## src/rtl/axi_stream_packet_arbiter_if.sv

```systemverilog
// Stream bundle between NB_SRC AXI-Stream sources and the single shared output.
// Ports: s_axis_* per-source request side (packed vectors, source i in lane i), m_axis_* shared output side.
// master modport: the arbiter's view (drives m_axis_* and s_axis_tready); slave modport: the environment's view.
interface axi_stream_packet_arbiter_if #(
   parameter int NB_SRC = 4,
   parameter int WIDTH  = 32
);
   localparam int ID_W = $clog2(NB_SRC);

   logic [NB_SRC-1:0]       s_axis_tvalid;
   logic [NB_SRC-1:0]       s_axis_tready;
   logic [NB_SRC*WIDTH-1:0] s_axis_tdata;
   logic [NB_SRC-1:0]       s_axis_tlast;

   logic                    m_axis_tvalid;
   logic                    m_axis_tready;
   logic [WIDTH-1:0]        m_axis_tdata;
   logic [WIDTH/8-1:0]      m_axis_tstrb;
   logic                    m_axis_tlast;
   logic [ID_W-1:0]         m_axis_tid;

   modport master (
      input  s_axis_tvalid, s_axis_tdata, s_axis_tlast, m_axis_tready,
      output s_axis_tready, m_axis_tvalid, m_axis_tdata, m_axis_tstrb, m_axis_tlast, m_axis_tid
   );

   modport slave (
      output s_axis_tvalid, s_axis_tdata, s_axis_tlast, m_axis_tready,
      input  s_axis_tready, m_axis_tvalid, m_axis_tdata, m_axis_tstrb, m_axis_tlast, m_axis_tid
   );
endinterface

```

## src/rtl/axi_stream_packet_arbiter.sv

```systemverilog
// Purpose: packet-granular round-robin arbiter sharing one AXI-Stream output among NB_SRC sources.
// Latency: 1 IDLE arbitration cycle per packet, then 1 registered beat/cycle; one bubble between packets.
// Backpressure: granted source sees tready = output slot free; all m_axis_* held while tvalid & !tready.
// Ports: m_axis_clk, rst_n (async, active-low), axis (master modport of the stream bundle),
//        busy (high while streaming a packet), grant_id (current or last granted source).
module axi_stream_packet_arbiter #(
   parameter int NB_SRC = 4,
   parameter int WIDTH  = 32
) (
   input  logic                      m_axis_clk,
   input  logic                      rst_n,
   axi_stream_packet_arbiter_if.master axis,
   output logic                      busy,
   output logic [$clog2(NB_SRC)-1:0] grant_id
);
   localparam int ID_W  = $clog2(NB_SRC);
   localparam int SUM_W = ID_W + 1;
   localparam logic [ID_W-1:0]  LAST_ID = ID_W'(NB_SRC - 1);
   localparam logic [ID_W-1:0]  ONE_ID  = ID_W'(1);
   localparam logic [SUM_W-1:0] NB_SUM  = SUM_W'(NB_SRC);

   typedef enum logic {IDLE = 1'b0, STREAM = 1'b1} state_t;

   state_t           state, state_nxt;
   logic [ID_W-1:0]  rr_ptr, rr_ptr_nxt, grant_nxt;
   logic [ID_W-1:0]  pick_id;
   logic             pick_vld;
   logic [SUM_W-1:0] scan_idx;
   logic             slot_free;
   logic             beat_acc;
   logic             grant_vld;
   logic             grant_last;
   logic [WIDTH-1:0] grant_dat;

   assign slot_free  = ~axis.m_axis_tvalid | axis.m_axis_tready;
   assign grant_vld  = axis.s_axis_tvalid[grant_id];
   assign grant_last = axis.s_axis_tlast[grant_id];
   assign grant_dat  = axis.s_axis_tdata[grant_id*WIDTH +: WIDTH];
   // Same condition that raises s_axis_tready[grant_id], so this is exactly the source handshake.
   assign beat_acc   = busy & slot_free & grant_vld;

   assign axis.m_axis_tstrb = '1;

   // Scan requesters starting at rr_ptr; the index is formed one bit wider and folded back
   // so non-power-of-two NB_SRC wraps correctly.
   always_comb begin
      pick_id  = '0;
      pick_vld = 1'b0;
      scan_idx = '0;
      for (int k = 0; k < NB_SRC; k++) begin
         scan_idx = {1'b0, rr_ptr} + SUM_W'(k);
         if (scan_idx >= NB_SUM) begin
            scan_idx = scan_idx - NB_SUM;
         end
         if (!pick_vld && axis.s_axis_tvalid[scan_idx[ID_W-1:0]]) begin
            pick_vld = 1'b1;
            pick_id  = scan_idx[ID_W-1:0];
         end
      end
   end

   // State register, including the grant and round-robin pointer that move with it.
   always_ff @(posedge m_axis_clk or negedge rst_n) begin
      if (!rst_n) begin
         state    <= IDLE;
         grant_id <= '0;
         rr_ptr   <= '0;
      end else begin
         state    <= state_nxt;
         grant_id <= grant_nxt;
         rr_ptr   <= rr_ptr_nxt;
      end
   end

   // Next-state logic. The grant is held until the tlast beat is taken, however long the
   // granted source stalls; there is no timeout or preemption.
   always_comb begin
      state_nxt  = state;
      grant_nxt  = grant_id;
      rr_ptr_nxt = rr_ptr;
      case (state)
         IDLE: begin
            if (pick_vld) begin
               state_nxt = STREAM;
               grant_nxt = pick_id;
            end
         end
         STREAM: begin
            if (beat_acc && grant_last) begin
               state_nxt  = IDLE;
               rr_ptr_nxt = (grant_id == LAST_ID) ? '0 : grant_id + ONE_ID;
            end
         end
         default: state_nxt = IDLE;
      endcase
   end

   // Output logic: only the granted lane can see ready, and only while the output slot is free.
   always_comb begin
      busy               = (state == STREAM);
      axis.s_axis_tready = '0;
      if (state == STREAM) begin
         axis.s_axis_tready[grant_id] = slot_free;
      end
   end

   // Single output register; keeps draining in IDLE, holds everything while stalled.
   always_ff @(posedge m_axis_clk or negedge rst_n) begin
      if (!rst_n) begin
         axis.m_axis_tvalid <= 1'b0;
         axis.m_axis_tdata  <= '0;
         axis.m_axis_tlast  <= 1'b0;
         axis.m_axis_tid    <= '0;
      end else if (beat_acc) begin
         axis.m_axis_tvalid <= 1'b1;
         axis.m_axis_tdata  <= grant_dat;
         axis.m_axis_tlast  <= grant_last;
         axis.m_axis_tid    <= grant_id;
      end else if (axis.m_axis_tready) begin
         axis.m_axis_tvalid <= 1'b0;
      end
   end
endmodule

```

## src/flat_wrapper.sv

```systemverilog
// flat-port wrapper written by rule: the top's interface ports become plain ports
module axi_stream_packet_arbiter_flat 
#(
   parameter int NB_SRC = 4,
   parameter int WIDTH  = 32
)
  (m_axis_clk, rst_n, busy, grant_id, axis_s_axis_tvalid, axis_s_axis_tdata, axis_s_axis_tlast, axis_m_axis_tready, axis_s_axis_tready, axis_m_axis_tvalid, axis_m_axis_tdata, axis_m_axis_tstrb, axis_m_axis_tlast, axis_m_axis_tid);
  axi_stream_packet_arbiter_if #(.NB_SRC(NB_SRC), .WIDTH(WIDTH)) axis_i ();
  input  logic m_axis_clk;
  input  logic rst_n;
  output logic busy;
  output logic [$clog2(NB_SRC)-1:0] grant_id;
  input wire logic [$bits(axis_i.s_axis_tvalid)-1:0] axis_s_axis_tvalid;
  input wire logic [$bits(axis_i.s_axis_tdata)-1:0] axis_s_axis_tdata;
  input wire logic [$bits(axis_i.s_axis_tlast)-1:0] axis_s_axis_tlast;
  input wire logic [$bits(axis_i.m_axis_tready)-1:0] axis_m_axis_tready;
  output wire logic [$bits(axis_i.s_axis_tready)-1:0] axis_s_axis_tready;
  output wire logic [$bits(axis_i.m_axis_tvalid)-1:0] axis_m_axis_tvalid;
  output wire logic [$bits(axis_i.m_axis_tdata)-1:0] axis_m_axis_tdata;
  output wire logic [$bits(axis_i.m_axis_tstrb)-1:0] axis_m_axis_tstrb;
  output wire logic [$bits(axis_i.m_axis_tlast)-1:0] axis_m_axis_tlast;
  output wire logic [$bits(axis_i.m_axis_tid)-1:0] axis_m_axis_tid;
  assign axis_i.s_axis_tvalid = axis_s_axis_tvalid;
  assign axis_i.s_axis_tdata = axis_s_axis_tdata;
  assign axis_i.s_axis_tlast = axis_s_axis_tlast;
  assign axis_i.m_axis_tready = axis_m_axis_tready;
  assign axis_s_axis_tready = axis_i.s_axis_tready;
  assign axis_m_axis_tvalid = axis_i.m_axis_tvalid;
  assign axis_m_axis_tdata = axis_i.m_axis_tdata;
  assign axis_m_axis_tstrb = axis_i.m_axis_tstrb;
  assign axis_m_axis_tlast = axis_i.m_axis_tlast;
  assign axis_m_axis_tid = axis_i.m_axis_tid;
  axi_stream_packet_arbiter #(.NB_SRC(NB_SRC), .WIDTH(WIDTH)) u_core (.m_axis_clk(m_axis_clk), .rst_n(rst_n), .axis(axis_i), .busy(busy), .grant_id(grant_id));
endmodule
```

## config.mk

```make
export PLATFORM = asap7
export DESIGN_NAME = axi_stream_packet_arbiter_flat
export DESIGN_NICKNAME = d
export VERILOG_FILES = /design/src/rtl/axi_stream_packet_arbiter_if.sv /design/src/rtl/axi_stream_packet_arbiter.sv /design/src/flat_wrapper.sv
export SDC_FILE = /design/constraint.sdc
export NUM_CORES = 1
export LEC_CHECK = 0
export BUFFER_PORTS_ARGS = -buffer_cell BUFx2_ASAP7_75t_R
export CAP_MARGIN = 20
export CORE_ASPECT_RATIO = 1.5
export CORE_UTILIZATION = 35
export CORNER = BC
export DETAILED_ROUTE_END_ITERATION = 6
export PLACE_DENSITY = 0.61
export SYNTH_ARGS = -nofsm -noshare
export SYNTH_HDL_FRONTEND = slang
export SYNTH_SLANG_ARGS = --single-unit
```

## constraint.sdc

```tcl
# times in ps, capacitances in fF
create_clock -name m_axis_clk -period 250 [get_ports m_axis_clk]
set_input_delay 25 -clock m_axis_clk [delete_from_list [all_inputs] [get_ports m_axis_clk]]
set_output_delay 25 -clock m_axis_clk [all_outputs]
set_load 0.5 [all_outputs]
```

; Word-level counts from Yosys, hierarchy flattened
; Cells that the tools add are included.
[totals]
regBits = 41
latch_bits = 0
ramBits = 0
rom_bits = 0
inputBits = 139
elab_cells = 77
n_memories = 0
[op_classes]
addsub = 8
mul = 0
div = 0
magnitude_cmp = 10
eq_ne = 1
shift = 1
n_mux = 33
bitwise = 6
n_reduce_logical = 11
[ops]
columns = operator, n
row1 = 128-bit by 8-bit variable part select with 32-bit output, 1
row2 = 2-bit 2-to-1 mux, 9
row3 = "2-bit by 3-bit less-than comparator with 1-bit output, second input constant", 5
row4 = 1-bit 2-to-1 mux, 15
row5 = 1-bit binary-select mux with 2-bit select, 6
row6 = "3-bit greater-or-equal comparator, second input constant", 3
row7 = "2-bit by 1-bit subtractor with 2-bit output, second input constant", 4
row8 = "2-bit by 2-bit adder with 3-bit output, second input constant", 2
row9 = 1-bit logical AND, 5
row10 = 4-bit AND, 1
row11 = 4-bit 2-to-1 mux, 1
row12 = 2-bit AND reduction, 2
row13 = "2-bit by 1-bit adder with 3-bit output, second input constant", 1
row14 = "2-bit by 3-bit greater-or-equal comparator with 1-bit output, second input constant", 1
row15 = 1-bit zero test, 3
row16 = "2-bit by 1-bit adder with 2-bit output, second input constant", 1
row17 = 1-bit AND, 2
row18 = 1-bit demux with 2-bit select, 1
row19 = "2-bit == test, second input constant", 1
row20 = "2-bit by 1-bit greater-or-equal comparator with 1-bit output, second input constant", 1
row21 = 1-bit NOT, 2
row22 = 1-bit case mux with 2 select lines, 1
row23 = 2-bit nonzero test, 1
row24 = 1-bit bitwise OR, 1

; Logic depth before layout (Yosys ltp)
; Gate-level depths: netlist of the first run.
[logic_depth]
ltp_word = 16
mapped_depth = 7
mapped_depth_nobuf = 5

; Worst setup path after synthesis of the first run
; OpenSTA, ideal clock, no wires.
[synth_path]
kind = register to register
start = register u_core.grant_id[1]
end = register, netlist name u_core.axis.m_axis_tid[0]
setup_time_ps = 14.7
t_arrival_ps = 174.3
t_required_ps = 235.3
slack_ps = 61.0
stages_incl_launch_ff = 7
path_buffers = 2
synth_period_minus_slack_ps = 189.0
cell_sequence = DFFASRHQNx1 > BUFx6f > INVx2 > OA211x2 > AOI22x1 > BUFx2 > OA21x2
[synth_between]
elab_chain_len = 3
[synth_rtl]
columns = element, line_no
row1 = "start, declared", axi_stream_packet_arbiter.sv:14  ; output logic [$clog2(NB_SRC)-1:0] grant_id
row2 = "start signal, assigned", axi_stream_packet_arbiter.sv:70  ; grant_id <= grant_nxt;
row3 = 1-bit binary-select mux with 2-bit select, axi_stream_packet_arbiter.sv:36  ; assign grant_vld = axis.s_axis_tvalid[grant_id];
row4 = 1-bit 2-to-1 mux (implied by the code), axi_stream_packet_arbiter.sv:36
row5 = 1-bit AND, axi_stream_packet_arbiter.sv:40  ; assign beat_acc = busy & slot_free & grant_vld;
; Every way passes these cells. The select of a mux whose other input is x is not followed.
; A chain may end at the register's enable or synchronous reset.

; Final worst setup path of the first run
[layout_path]
start = register u_core.grant_id[1]
end = register u_core.rr_ptr[1]
[layout_between]
elab_chain_len = 5
elab_cells_between_ends = 10
cone_classes = add/sub (1) / eq/ne (1) / mux (5) / bitwise (1) / reduce/logical (2)
[layout_rtl]
columns = element, line_no
row1 = 1-bit binary-select mux with 2-bit select, axi_stream_packet_arbiter.sv:36
row2 = 1-bit 2-to-1 mux (implied by the code), axi_stream_packet_arbiter.sv:36
row3 = 1-bit AND, axi_stream_packet_arbiter.sv:40
row4 = 1-bit logical AND, axi_stream_packet_arbiter.sv:89  ; if (beat_acc && grant_last) begin
row5 = 2-bit AND reduction (no source line), --
row6 = "end signal, assigned", axi_stream_packet_arbiter.sv:71  ; rr_ptr <= rr_ptr_nxt;
row7 = "end, declared", axi_stream_packet_arbiter.sv:25  ; logic [ID_W-1:0] rr_ptr, rr_ptr_nxt, grant_nxt;
; Parallel ways exist; a longest one is shown, timed or not. The select of a mux whose other input is x is not followed.

==> flow_metrics.env, run 1 <==
export IMPL_grt_pass1_vias=4450
export IMPL_die_h_um=16.3
export IMPL_cp_end_kind="register"
export IMPL_layout_min_cycle_time_ps=224
export IMPL_synthXorXnorAreaFrac_pct=0.336
export IMPL_multi_input_area_sq_um=26.0
export IMPL_finalSetupViolCount=0
export IMPL_cts_htree_levels=2
export IMPL_ys_ff_latch=41
export IMPL_required_ps=278
export IMPL_avgViaCountPerCell=6.06
export IMPL_r2r_slack_ps=26
export IMPL_synth_top_flop_cell="DFFASRHQNx1"
export IMPL_cts_setup_buffers=0
export IMPL_yosysTopAreaCell="DFFASRHQNx1"
export IMPL_cap_viol_max_count=0
export IMPL_wl_m4_um=92
export IMPL_clk_pin_slew_ps=18
export IMPL_dpl_cell_area_sq_um=64.2
export IMPL_drv_slew=0
export IMPL_register_area_sq_um=15.5
export IMPL_cts_tree="built"
export IMPL_synth_compound_area_share_pct=39.2
export IMPL_power_leakage_nw=30.6
export IMPL_dieArea_sq_um=188
export IMPL_slew_headroom_pct=56.2
export IMPL_finalNetCount=739
export IMPL_area_growth_pct=36.3
export IMPL_drt_pass1_iter_count=4
export IMPL_root_buffer="BUFx4"
export IMPL_worstMarginPinSlew_ps=140
export IMPL_r2r_start="u_core.grant_id[1]$_DFFE_PN0P_"
export IMPL_worst_path_max_fanout=21
export IMPL_die_w_um=11.5
export IMPL_cp_data_arrival_time_ps=253
export IMPL_grt_overflow=0
export IMPL_start_util_pct=35.8
export IMPL_hpwl_um=1060
export IMPL_yosysWarnings=1
export IMPL_nFillCells=786
export IMPL_drive_gt1_share_pct=46.9
export IMPL_syn_avg_cell_area_sq_um=0.122
export IMPL_coreArea_sq_um=133
export IMPL_cts_resized=0
export IMPL_wl_m3_um=640
export IMPL_skew_ps=2.70
export IMPL_startpoint_type="register"
export IMPL_wl_um=1310
export IMPL_critical_path_class="register to register"
export IMPL_fmax_mhz=4460
export IMPL_synth_cell_types=27
export IMPL_io_pins=186
export IMPL_wl_m2_um=409
export IMPL_fp_row_count=52
export IMPL_vias=4270
export IMPL_diodes=0
export IMPL_reg2reg_to="u_core.rr_ptr[1]$_DFFE_PN0P_"
export IMPL_synth_top_cell_area_share_pct=32.5
export IMPL_final_core_utilization_pct=48.8
export IMPL_drc=0
export IMPL_async_flop_share_pct=100
export IMPL_track_usage_pct=8.49
export IMPL_peakVddDrop_uv=7900
export IMPL_top_layer="M5"
export IMPL_cts_sinks=41
export IMPL_rsz0062_at_grt="no"
export IMPL_r2r_cells=6
export IMPL_synth_area_sq_um=47.8
export IMPL_fin_crit_sh_pct=89.8
export IMPL_post_route_cell_area_sq_um=65.2
export IMPL_gp_congestion=0.554
export IMPL_grt_max_degree=45
export IMPL_clockBufferDepth=2
export IMPL_power_density_nw_per_um2=30500
export IMPL_drt_iter0_drc=102
export IMPL_clk_insertion_delay_late_ps=42
export IMPL_final_antenna_net_count=0
export IMPL_cts_buffers=5
export IMPL_synth_fa_ha_area_share_pct=0
export IMPL_status="completed"
export IMPL_seq_area_frac_synth_pct=32.5
export IMPL_critPathLaunch="u_core.grant_id[1]$_DFFE_PN0P_"
export IMPL_synth_area_leaders="DFFASRHQNx1 33%, AOI211x1 12%, OA211x2 8.8%"
export IMPL_grt_pass1_wl_um=2070
export IMPL_synth_comb_area_leader="compound AO/OA/AOI/OAI gates"
export IMPL_port_buffer_count=181
export IMPL_postSynthCellCount=391
export IMPL_p_total_mw=1.99
export IMPL_routedWlPerCell_um=1.85
export IMPL_hold_violations=0
export IMPL_crit_end="u_core.rr_ptr[1]$_DFFE_PN0P_"
export IMPL_yosys_area_share_simple_pct=14.8
export IMPL_hp_class="input pin to async pin"
export IMPL_finalSetupTns_ps=0
## state kept, by name, indices dropped and copies added, names as in the netlist
signal,flops
u_core.rr_ptr,2
u_core.axis.m_axis_tlast,1
u_core.axis.m_axis_tdata,32
u_core.axis.m_axis_tvalid,1
u_core.busy,1
u_core.axis.m_axis_tid,2
u_core.grant_id,2
## report_power, final
part	switching [mW]	internal, mW	total [mW]
clock network	0.0803	0.0731	0.153
registers	0.0589	0.443	0.502
logic	0.708	0.625	1.33
## routing by layer
metal	global-route usage (%)	vias up
M1	-	1665
M2	15.4	2197
M3	17.9	273
M4	2.09	135
M5	6.16	0
M6	0	0
M7	0	-
## worst max-delay path, cell delays in order, from the launching register on
cell and delay, ps:
DFFASRHQNx1 56, INVx2 23, BUFx3 28, OA211x2 36, AO21x1 24, NOR2x2 14, OA21x2 18
## worst min-delay path by stage
stage	end	slack [ps]	cells after the start
2_1_floorplan	u_core.axis.m_axis_tdata[0]$_DFFE_PN0P_	8	0
3_3_place_gp	u_core.axis.m_axis_tvalid$_DFFE_PN0P_	35	2
3_5_place_dp	u_core.axis.m_axis_tvalid$_DFFE_PN0P_	35	2
4_1_cts	u_core.axis.m_axis_tdata[4]$_DFFE_PN0P_	7	1
5_1_grt	u_core.axis.m_axis_tdata[4]$_DFFE_PN0P_	8	1
6_report	u_core.axis.m_axis_tdata[4]$_DFFE_PN0P_	5	1
## through the flow
| stage | instances | worst slack, ps | hold WS, ps |
|---|---|---|---|
| 2_1_floorplan | 435 | 61.0 | 8.10 |
| 3_3_place_gp | 695 | 39.1 | 35.1 |
| 3_5_place_dp | 695 | 35.5 | 34.8 |
| 4_1_cts | 705 | 31.0 | 7.20 |
| 5_1_grt | 705 | 19.0 | 7.71 |
| 6_report | 705 | 25.6 | 4.56 |
## timing repair
action,CTS,global route
hold buffers,2,0
hold endpoints to repair,1,0
endpoints found under the setup margin,0,0
## cell usage after synthesis, types with 2 or more instances
cell         count
OAI21x1         35
OR2x2           32
BUFx4f           2
INVx1           79
AO21x1          42
NAND2x1         36
AND2x2           7
BUFx2           28
OR3x1            2
OA211x2         36
AOI211x1        32
DFFASRHQNx1     41
BUFx6f           2
OA21x2           3
BUFx3            2
## final cells by class
class / instances / area share (%)
Clock buffer: 7 / 1.16
Clock inverter: 1 / 0.112
Inverter: 80 / 5.42
Multi-Input combinational cell: 235 / 39.8
Sequential cell: 41 / 23.9
Tap cell: 104 / 4.65
Tie cell: 45 / 3.02
Timing Repair Buffer: 192 / 22.0
## cell usage in the layout (no fill, tap or decap), types with 2 or more instances in the layout
cell         synthesis  layout
AOI211x1            32      32
OA211x2             36      36
NAND2x1             36      36
OA21x2               3       3
TIEHIx1              1      45
BUFx3                2       6
INVx2                1       2
AND2x2               7       7
AO21x1              42      42
OR2x2               32      32
OR3x1                2       2
BUFx4                0       5
BUFx6f               2       3
OAI21x1             35      35
DFFASRHQNx1         41      41
BUFx2               28     184
INVx1               79      78
## kinds of logic after synthesis
kind of cell / after synthesis
and+or+nand+nor: 80
AOI/OAI and AO/OA: 154
DFF: 41
buffers and inverters: 114
xor gates and xnor gates: 1
other: 1
No activity file was read; power rests on OpenSTA's default activity.
==> run 2, diff against run 1 <==
CAP_MARGIN = not set   (was 20)
CORE_ASPECT_RATIO = 0.9   (was 1.5)
==> run 2 against run 1 <==
Net effect:
- first-iteration DRC count fell by 3.9%
- die area fell by 0.49%
- critical path depth fell by 3
- final area fell by 0.72%
- final cell count fell by 3.4%
- register-to-register slack improved by 14 ps
- non-clock buffer count did not move
- sequential share of layout area rose by 0.17 points
- global-route usage fell by 0.28 points
- maximum frequency fell by 2.0%
- clock-buffer cell count rose by 1
- clock power rose by 22%
- critical path type is now register to primary output
- largest cell class unchanged
==> flow_metrics.env, run 2 (synthesized netlist as in run 1, its figures left out) <==
export IMPL_status="completed"
export IMPL_finalSetupViolCount=0
export IMPL_final_cell_mix="183 x BUFx2, 78 x INVx1, 45 x TIEHIx1"
export IMPL_start_util_pct=36.1
export IMPL_nFillCells=748
export IMPL_finalNetCount=739
export IMPL_cp_end_kind="primary output"
export IMPL_finalSetupTns_ps=0
export IMPL_skew_ps=2.15
export IMPL_clockBufferDepth=2
export IMPL_io_pins=186
export IMPL_power_leakage_nw=30.9
export IMPL_slew_headroom_pct=54.8
export IMPL_numPlacedInstances=672
export IMPL_vias=4182
export IMPL_dpl_cell_area_sq_um=63.6
export IMPL_fp_row_count=40
export IMPL_critical_path_class="register to primary output"
export IMPL_drive_gt1_share_pct=46.9
export IMPL_drt_pass1_iter_count=4
export IMPL_wl_m2_um=530
export IMPL_register_area_sq_um=15.5
export IMPL_avgViaCountPerCell=6.14
export IMPL_worst_path_max_fanout=46
export IMPL_cts_htree_levels=2
export IMPL_layout_cells_non_filler=681
export IMPL_critPathLaunch="u_core.grant_id[0]$_DFFE_PN0P_"
export IMPL_root_buffer="BUFx4"
export IMPL_grt_pass1_wl_um=1980
export IMPL_drv_slew=0
export IMPL_hpwl_um=986
export IMPL_final_antenna_net_count=0
export IMPL_regMostFlops="u_core.axis.m_axis_tdata"
export IMPL_holdPathStages=3
export IMPL_required_ps=225
export IMPL_post_route_cell_area_sq_um=64.7
export IMPL_track_usage_pct=8.22
export IMPL_grt_overflow=0
export IMPL_cts_buffers=5
export IMPL_area_growth_pct=35.4
export IMPL_fin_crit_sh_pct=91.6
export IMPL_worstMarginPinSlew_ps=145
export IMPL_cap_viol_max_count=0
export IMPL_peakVddDrop_uv=8070
export IMPL_r2r_start="u_core.grant_id[1]$_DFFE_PN0P_"
export IMPL_power_density_nw_per_um2=31300
export IMPL_drc=0
export IMPL_die_h_um=13.1
export IMPL_clk_pin_slew_ps=19
export IMPL_mostFrequentLayoutCell="BUFx2"
export IMPL_routedWlPerCell_um=1.84
export IMPL_wl_m4_um=172
export IMPL_wl_m3_um=500
export IMPL_fmax_mhz=4370
export IMPL_gp_congestion=0.580
export IMPL_startpoint_type="register"
export IMPL_hold_start="axis_m_axis_tready"
export IMPL_multi_input_area_sq_um=26.0
export IMPL_grt_max_degree=59
export IMPL_grt_pass1_vias=4156
export IMPL_wl_um=1260
export IMPL_cts_sinks=41
export IMPL_hp_class="input pin to register"
export IMPL_drt_iter0_drc=98
export IMPL_port_buffer_count=181
export IMPL_r2r_cells=6
export IMPL_cts_tree="built"
export IMPL_rsz0062_at_grt="no"
export IMPL_diodes=0
export IMPL_largest_register_ffs=32
export IMPL_coreArea_sq_um=132
export IMPL_cp_data_arrival_time_ps=204
export IMPL_dieArea_sq_um=187
export IMPL_layout_min_cycle_time_ps=229
export IMPL_cts_setup_buffers=0
export IMPL_clk_insertion_delay_late_ps=42
export IMPL_hold_violations=0
export IMPL_die_w_um=14.3
==> run 2: critical path, cell delays in order (launching register included) <==
cell	delay, ps
DFFASRHQNx1	57
BUFx3	43
AND2x2	34
BUFx2	14
==> run 2: timing repair <==
action | 4_1_cts | 5_1_grt
setup endpoints to repair | 0 | 0
hold endpoints to repair | 1 | 0
gates resized for setup | 0 | 0
hold buffers | 1 | 0
==> run 2: where the power goes <==
group / internal [mW] / switching, mW / total (mW) / leakage [nW]
clock network: 0.107 / 0.0800 / 0.187 / 0.881
registers: 0.443 / 0.0580 / 0.501 / 4.78
logic: 0.632 / 0.706 / 1.34 / 25.3
total: 1.18 / 0.844 / 2.03 / 30.9
==> run 2: per-stage QoR <==
| stage | total power, mW | util (%) | hold slack [ps] | worst slack (ps) |
|---|---|---|---|---|
| 2_1_floorplan | 1.58 | - | 8.10 | 61.0 |
| 3_3_place_gp | 1.84 | 48.0 | 34.7 | 42.1 |
| 3_5_place_dp | 1.86 | 48.0 | 35.0 | 40.3 |
| 4_1_cts | 2.05 | 48.9 | 1.01 | 26.0 |
| 5_1_grt | 2.13 | 48.9 | 0.950 | 18.1 |
| 6_report | 2.03 | 48.9 | 2.75 | 20.9 |
==> run 2: path summary, 6_finish.rpt <==
path / slack (ps) / endpoint
max reg2reg: 40 / u_core.rr_ptr[1]$_DFFE_PN0P_
min in group asynchronous: 4 / u_core.axis.m_axis_tdata[26]$_DFFE_PN0P_
max in group asynchronous: 216 / u_core.axis.m_axis_tdata[29]$_DFFE_PN0P_
min: 3 / u_core.axis.m_axis_tvalid$_DFFE_PN0P_
min reg2reg: 42 / u_core.busy$_DFF_PN0_
max: 21 / axis_s_axis_tready[0]
==> run 2: area by class of cell <==
cell class | count | share of cell area [%]
tap | 80 | 3.61
sequential | 41 | 24.0
clock buffer | 8 | 1.62
tie | 45 | 3.04
multi-input combinational | 235 | 40.1
timing repair buffer | 192 | 22.1
inverter | 80 | 5.45
==> run 2: per-layer routing <==
layer / vias to the layer above / part of all wire [%] / GRT usage (%)
M1: 1665 / - / -
M2: 2150 / 42 / 19.4
M3: 298 / 40 / 14.2
M4: 69 / 14 / 4.80
M5: 0 / 4.2 / 2.03
M6: 0 / 0 / 0
M7: - / 0 / 0
==> run 3, diff against run 2 <==
BUFFER_PORTS_ARGS = not set   (was -buffer_cell BUFx2_ASAP7_75t_R)
DONT_BUFFER_PORTS = 1   (was not set)
PLACE_DENSITY = 0.48   (was 0.61)
SLEW_MARGIN = 10   (was not set)
==> run 3 against run 2 <==
Net effect:
- the run now ends with negative hold slack unresolved
- core utilization shrank 8.8 points
- final cell count is 23% lower
- non-clock buffer count shrank 154
- maximum frequency rose by 6.3%
- via count is 13% lower
- sequential share of layout area grew 5.3 points
- total power decreased by 11%
- first-iteration DRC count rose by 17%
- critical endpoint is now u_core.axis.m_axis_tdata[13]$_DFFE_PN0P_
==> flow_metrics.env, run 3 (synthesized netlist as in run 1, its figures left out) <==
export IMPL_status="finished with violations"
export IMPL_violations="negative hold slack"
export IMPL_peakVddDrop_uv=11400
export IMPL_cts_tree="built"
export IMPL_drt_iter0_drc=115
export IMPL_power_leakage_nw=23.7
export IMPL_hold_violations=1
export IMPL_routedWlPerCell_um=2.19
export IMPL_slew_headroom_pct=56.4
export IMPL_cp_end_kind="register"
export IMPL_cts_setup_buffers=0
export IMPL_wl_m4_um=137
export IMPL_layout_min_cycle_time_ps=215
export IMPL_cts_buffers=5
export IMPL_wl_m3_um=476
export IMPL_vias=3622
export IMPL_track_usage_pct=7.53
export IMPL_r2r_cells=6
export IMPL_hold_start="axis_s_axis_tdata[27]"
export IMPL_critical_path_class="register to register"
export IMPL_die_w_um=14.3
export IMPL_r2r_slack_ps=35
export IMPL_grt_pass1_wl_um=1790
export IMPL_clockBufferDepth=2
export IMPL_gp_congestion=0.555
export IMPL_worst_path_max_fanout=27
export IMPL_dieArea_sq_um=187
export IMPL_cts_htree_levels=2
export IMPL_rsz0062_at_grt="no"
export IMPL_start_util_pct=36.1
export IMPL_final_cell_mix="78 x INVx1, 45 x TIEHIx1, 42 x AO21x1"
export IMPL_grt_pass1_vias=3493
export IMPL_hold_ws_ps=-0.117
export IMPL_diodes=0
export IMPL_clk_insertion_delay_late_ps=42
export IMPL_p_sw_share_pct=44.0
export IMPL_layout_cells_non_filler=527
export IMPL_crit_family="compound AO/OA/AOI/OAI gates"
export IMPL_cp_data_arrival_time_ps=254
export IMPL_drc=0
export IMPL_slowest_stage="DFFASRHQNx1"
export IMPL_area_growth_pct=11.1
export IMPL_coreArea_sq_um=132
export IMPL_port_buffer_count=0
export IMPL_clk_pin_slew_ps=18
export IMPL_wl_m2_um=448
export IMPL_power_density_nw_per_um2=34000
export IMPL_cts_sinks=41
export IMPL_hpwl_um=880
export IMPL_p_clk_share_pct=7.9
export IMPL_cp_cell_sequence="AND2x2 -> AO21x1 -> AOI22x1 -> BUFx3 -> AOI211x1 -> AO21x1"
export IMPL_numPlacedInstances=491
export IMPL_startpoint_type="register"
export IMPL_cap_viol_max_count=0
export IMPL_r2r_start="u_core.grant_id[0]$_DFFE_PN0P_"
export IMPL_root_buffer="BUFx4"
export IMPL_p_switching_mw=0.793
export IMPL_required_ps=289
export IMPL_worstMarginPinSlew_ps=140
export IMPL_crit_top_cell="AO21x1"
export IMPL_holdPathStages=3
export IMPL_regMostFlops="u_core.axis.m_axis_tdata"
export IMPL_max_stage_delay_ps=59
export IMPL_skew_ps=2.57
export IMPL_p_int_mw=1.01
export IMPL_final_antenna_net_count=0
export IMPL_mostFrequentLayoutCell="INVx1"
export IMPL_grt_overflow=0
export IMPL_combPwrFrac_pct=64.4
export IMPL_largest_register_ffs=32
export IMPL_min_to="u_core.axis.m_axis_tdata[27]$_DFFE_PN0P_"
export IMPL_drv_slew=0
export IMPL_finalNetCount=585
export IMPL_grt_max_degree=61
export IMPL_critPathLaunch="u_core.grant_id[0]$_DFFE_PN0P_"
export IMPL_seqPwrFrac_pct=27.7
export IMPL_io_pins=186
export IMPL_fmax_mhz=4640
export IMPL_die_h_um=13.1
export IMPL_wl_um=1150
export IMPL_p_total_mw=1.80
export IMPL_hp_class="input pin to register"
export IMPL_drt_pass1_iter_count=3
export IMPL_avgViaCountPerCell=6.87
export IMPL_final_core_utilization_pct=40.1
export IMPL_worst_path_buf_inv=1
export IMPL_fp_row_count=40
export IMPL_reg2reg_to="u_core.axis.m_axis_tdata[13]$_DFFE_PN0P_"
export IMPL_fin_crit_sh_pct=86.2
export IMPL_cts_resized=0
export IMPL_drive_gt1_share_pct=28.6
export IMPL_finalSetupViolCount=0
export IMPL_finalSetupTns_ps=0
==> run 3: tightest hold or removal path, stage by stage <==
cell,delay (ps)
OAI21x1,7
AOI211x1,11
AO21x1,13
==> run 3: repair_timing <==
item,in CTS,in global routing
endpoints found under the setup margin,0,0
hold buffers,25,3
hold endpoints to repair,63,3
==> run 3: cell type report <==
cell class,count,area (sq um)
tap,80,2.33
inverter,80,3.53
multi-input combinational,235,26.0
sequential,41,15.5
tie,45,1.97
clock buffer,8,0.729
timing repair buffer,38,3.03
fill,687,79.3
==> run 3: through the flow <==
step           instance area (sq um)  hold slack, ps  setup slack [ps]
6_report                        53.1          -0.117              34.6
5_1_grt                         53.1         0.00723              28.0
4_1_cts                         52.9          0.0162              37.7
3_5_place_dp                    50.3            9.20              40.0
3_3_place_gp                    50.3            9.36              44.2
2_1_floorplan                   49.7            8.10              61.0
==> run 3: layer usage <==
metal	GRT usage (%)	part of all wire (%)
M2	16.5	39
M3	13.4	41
M4	4.28	12
M5	3.19	7.7
M6	0	0
M7	0	0
==> run 3: power by group through the flow <==
stage	clock network (mW)	logic (mW)	registers (mW)
2_1_floorplan	0	1.09	0.492
3_3_place_gp	0	1.15	0.505
3_5_place_dp	0	1.15	0.505
4_1_cts	0.147	1.17	0.500
5_1_grt	0.156	1.24	0.505
6_report	0.142	1.16	0.499
==> run 3: how the worst max path moves through the flow <==
stage	to	slack, ps	depth (start not counted)
after floorplan	u_core.axis.m_axis_tid[0]$_DFFE_PN0P_	61	6
after global placement	u_core.axis.m_axis_tdata[14]$_DFFE_PN0P_	44	6
after detailed placement	u_core.axis.m_axis_tdata[30]$_DFFE_PN0P_	40	6
after CTS	u_core.axis.m_axis_tdata[13]$_DFFE_PN0P_	38	6
after global routing	u_core.axis.m_axis_tdata[30]$_DFFE_PN0P_	28	6
final	u_core.axis.m_axis_tdata[13]$_DFFE_PN0P_	35	6
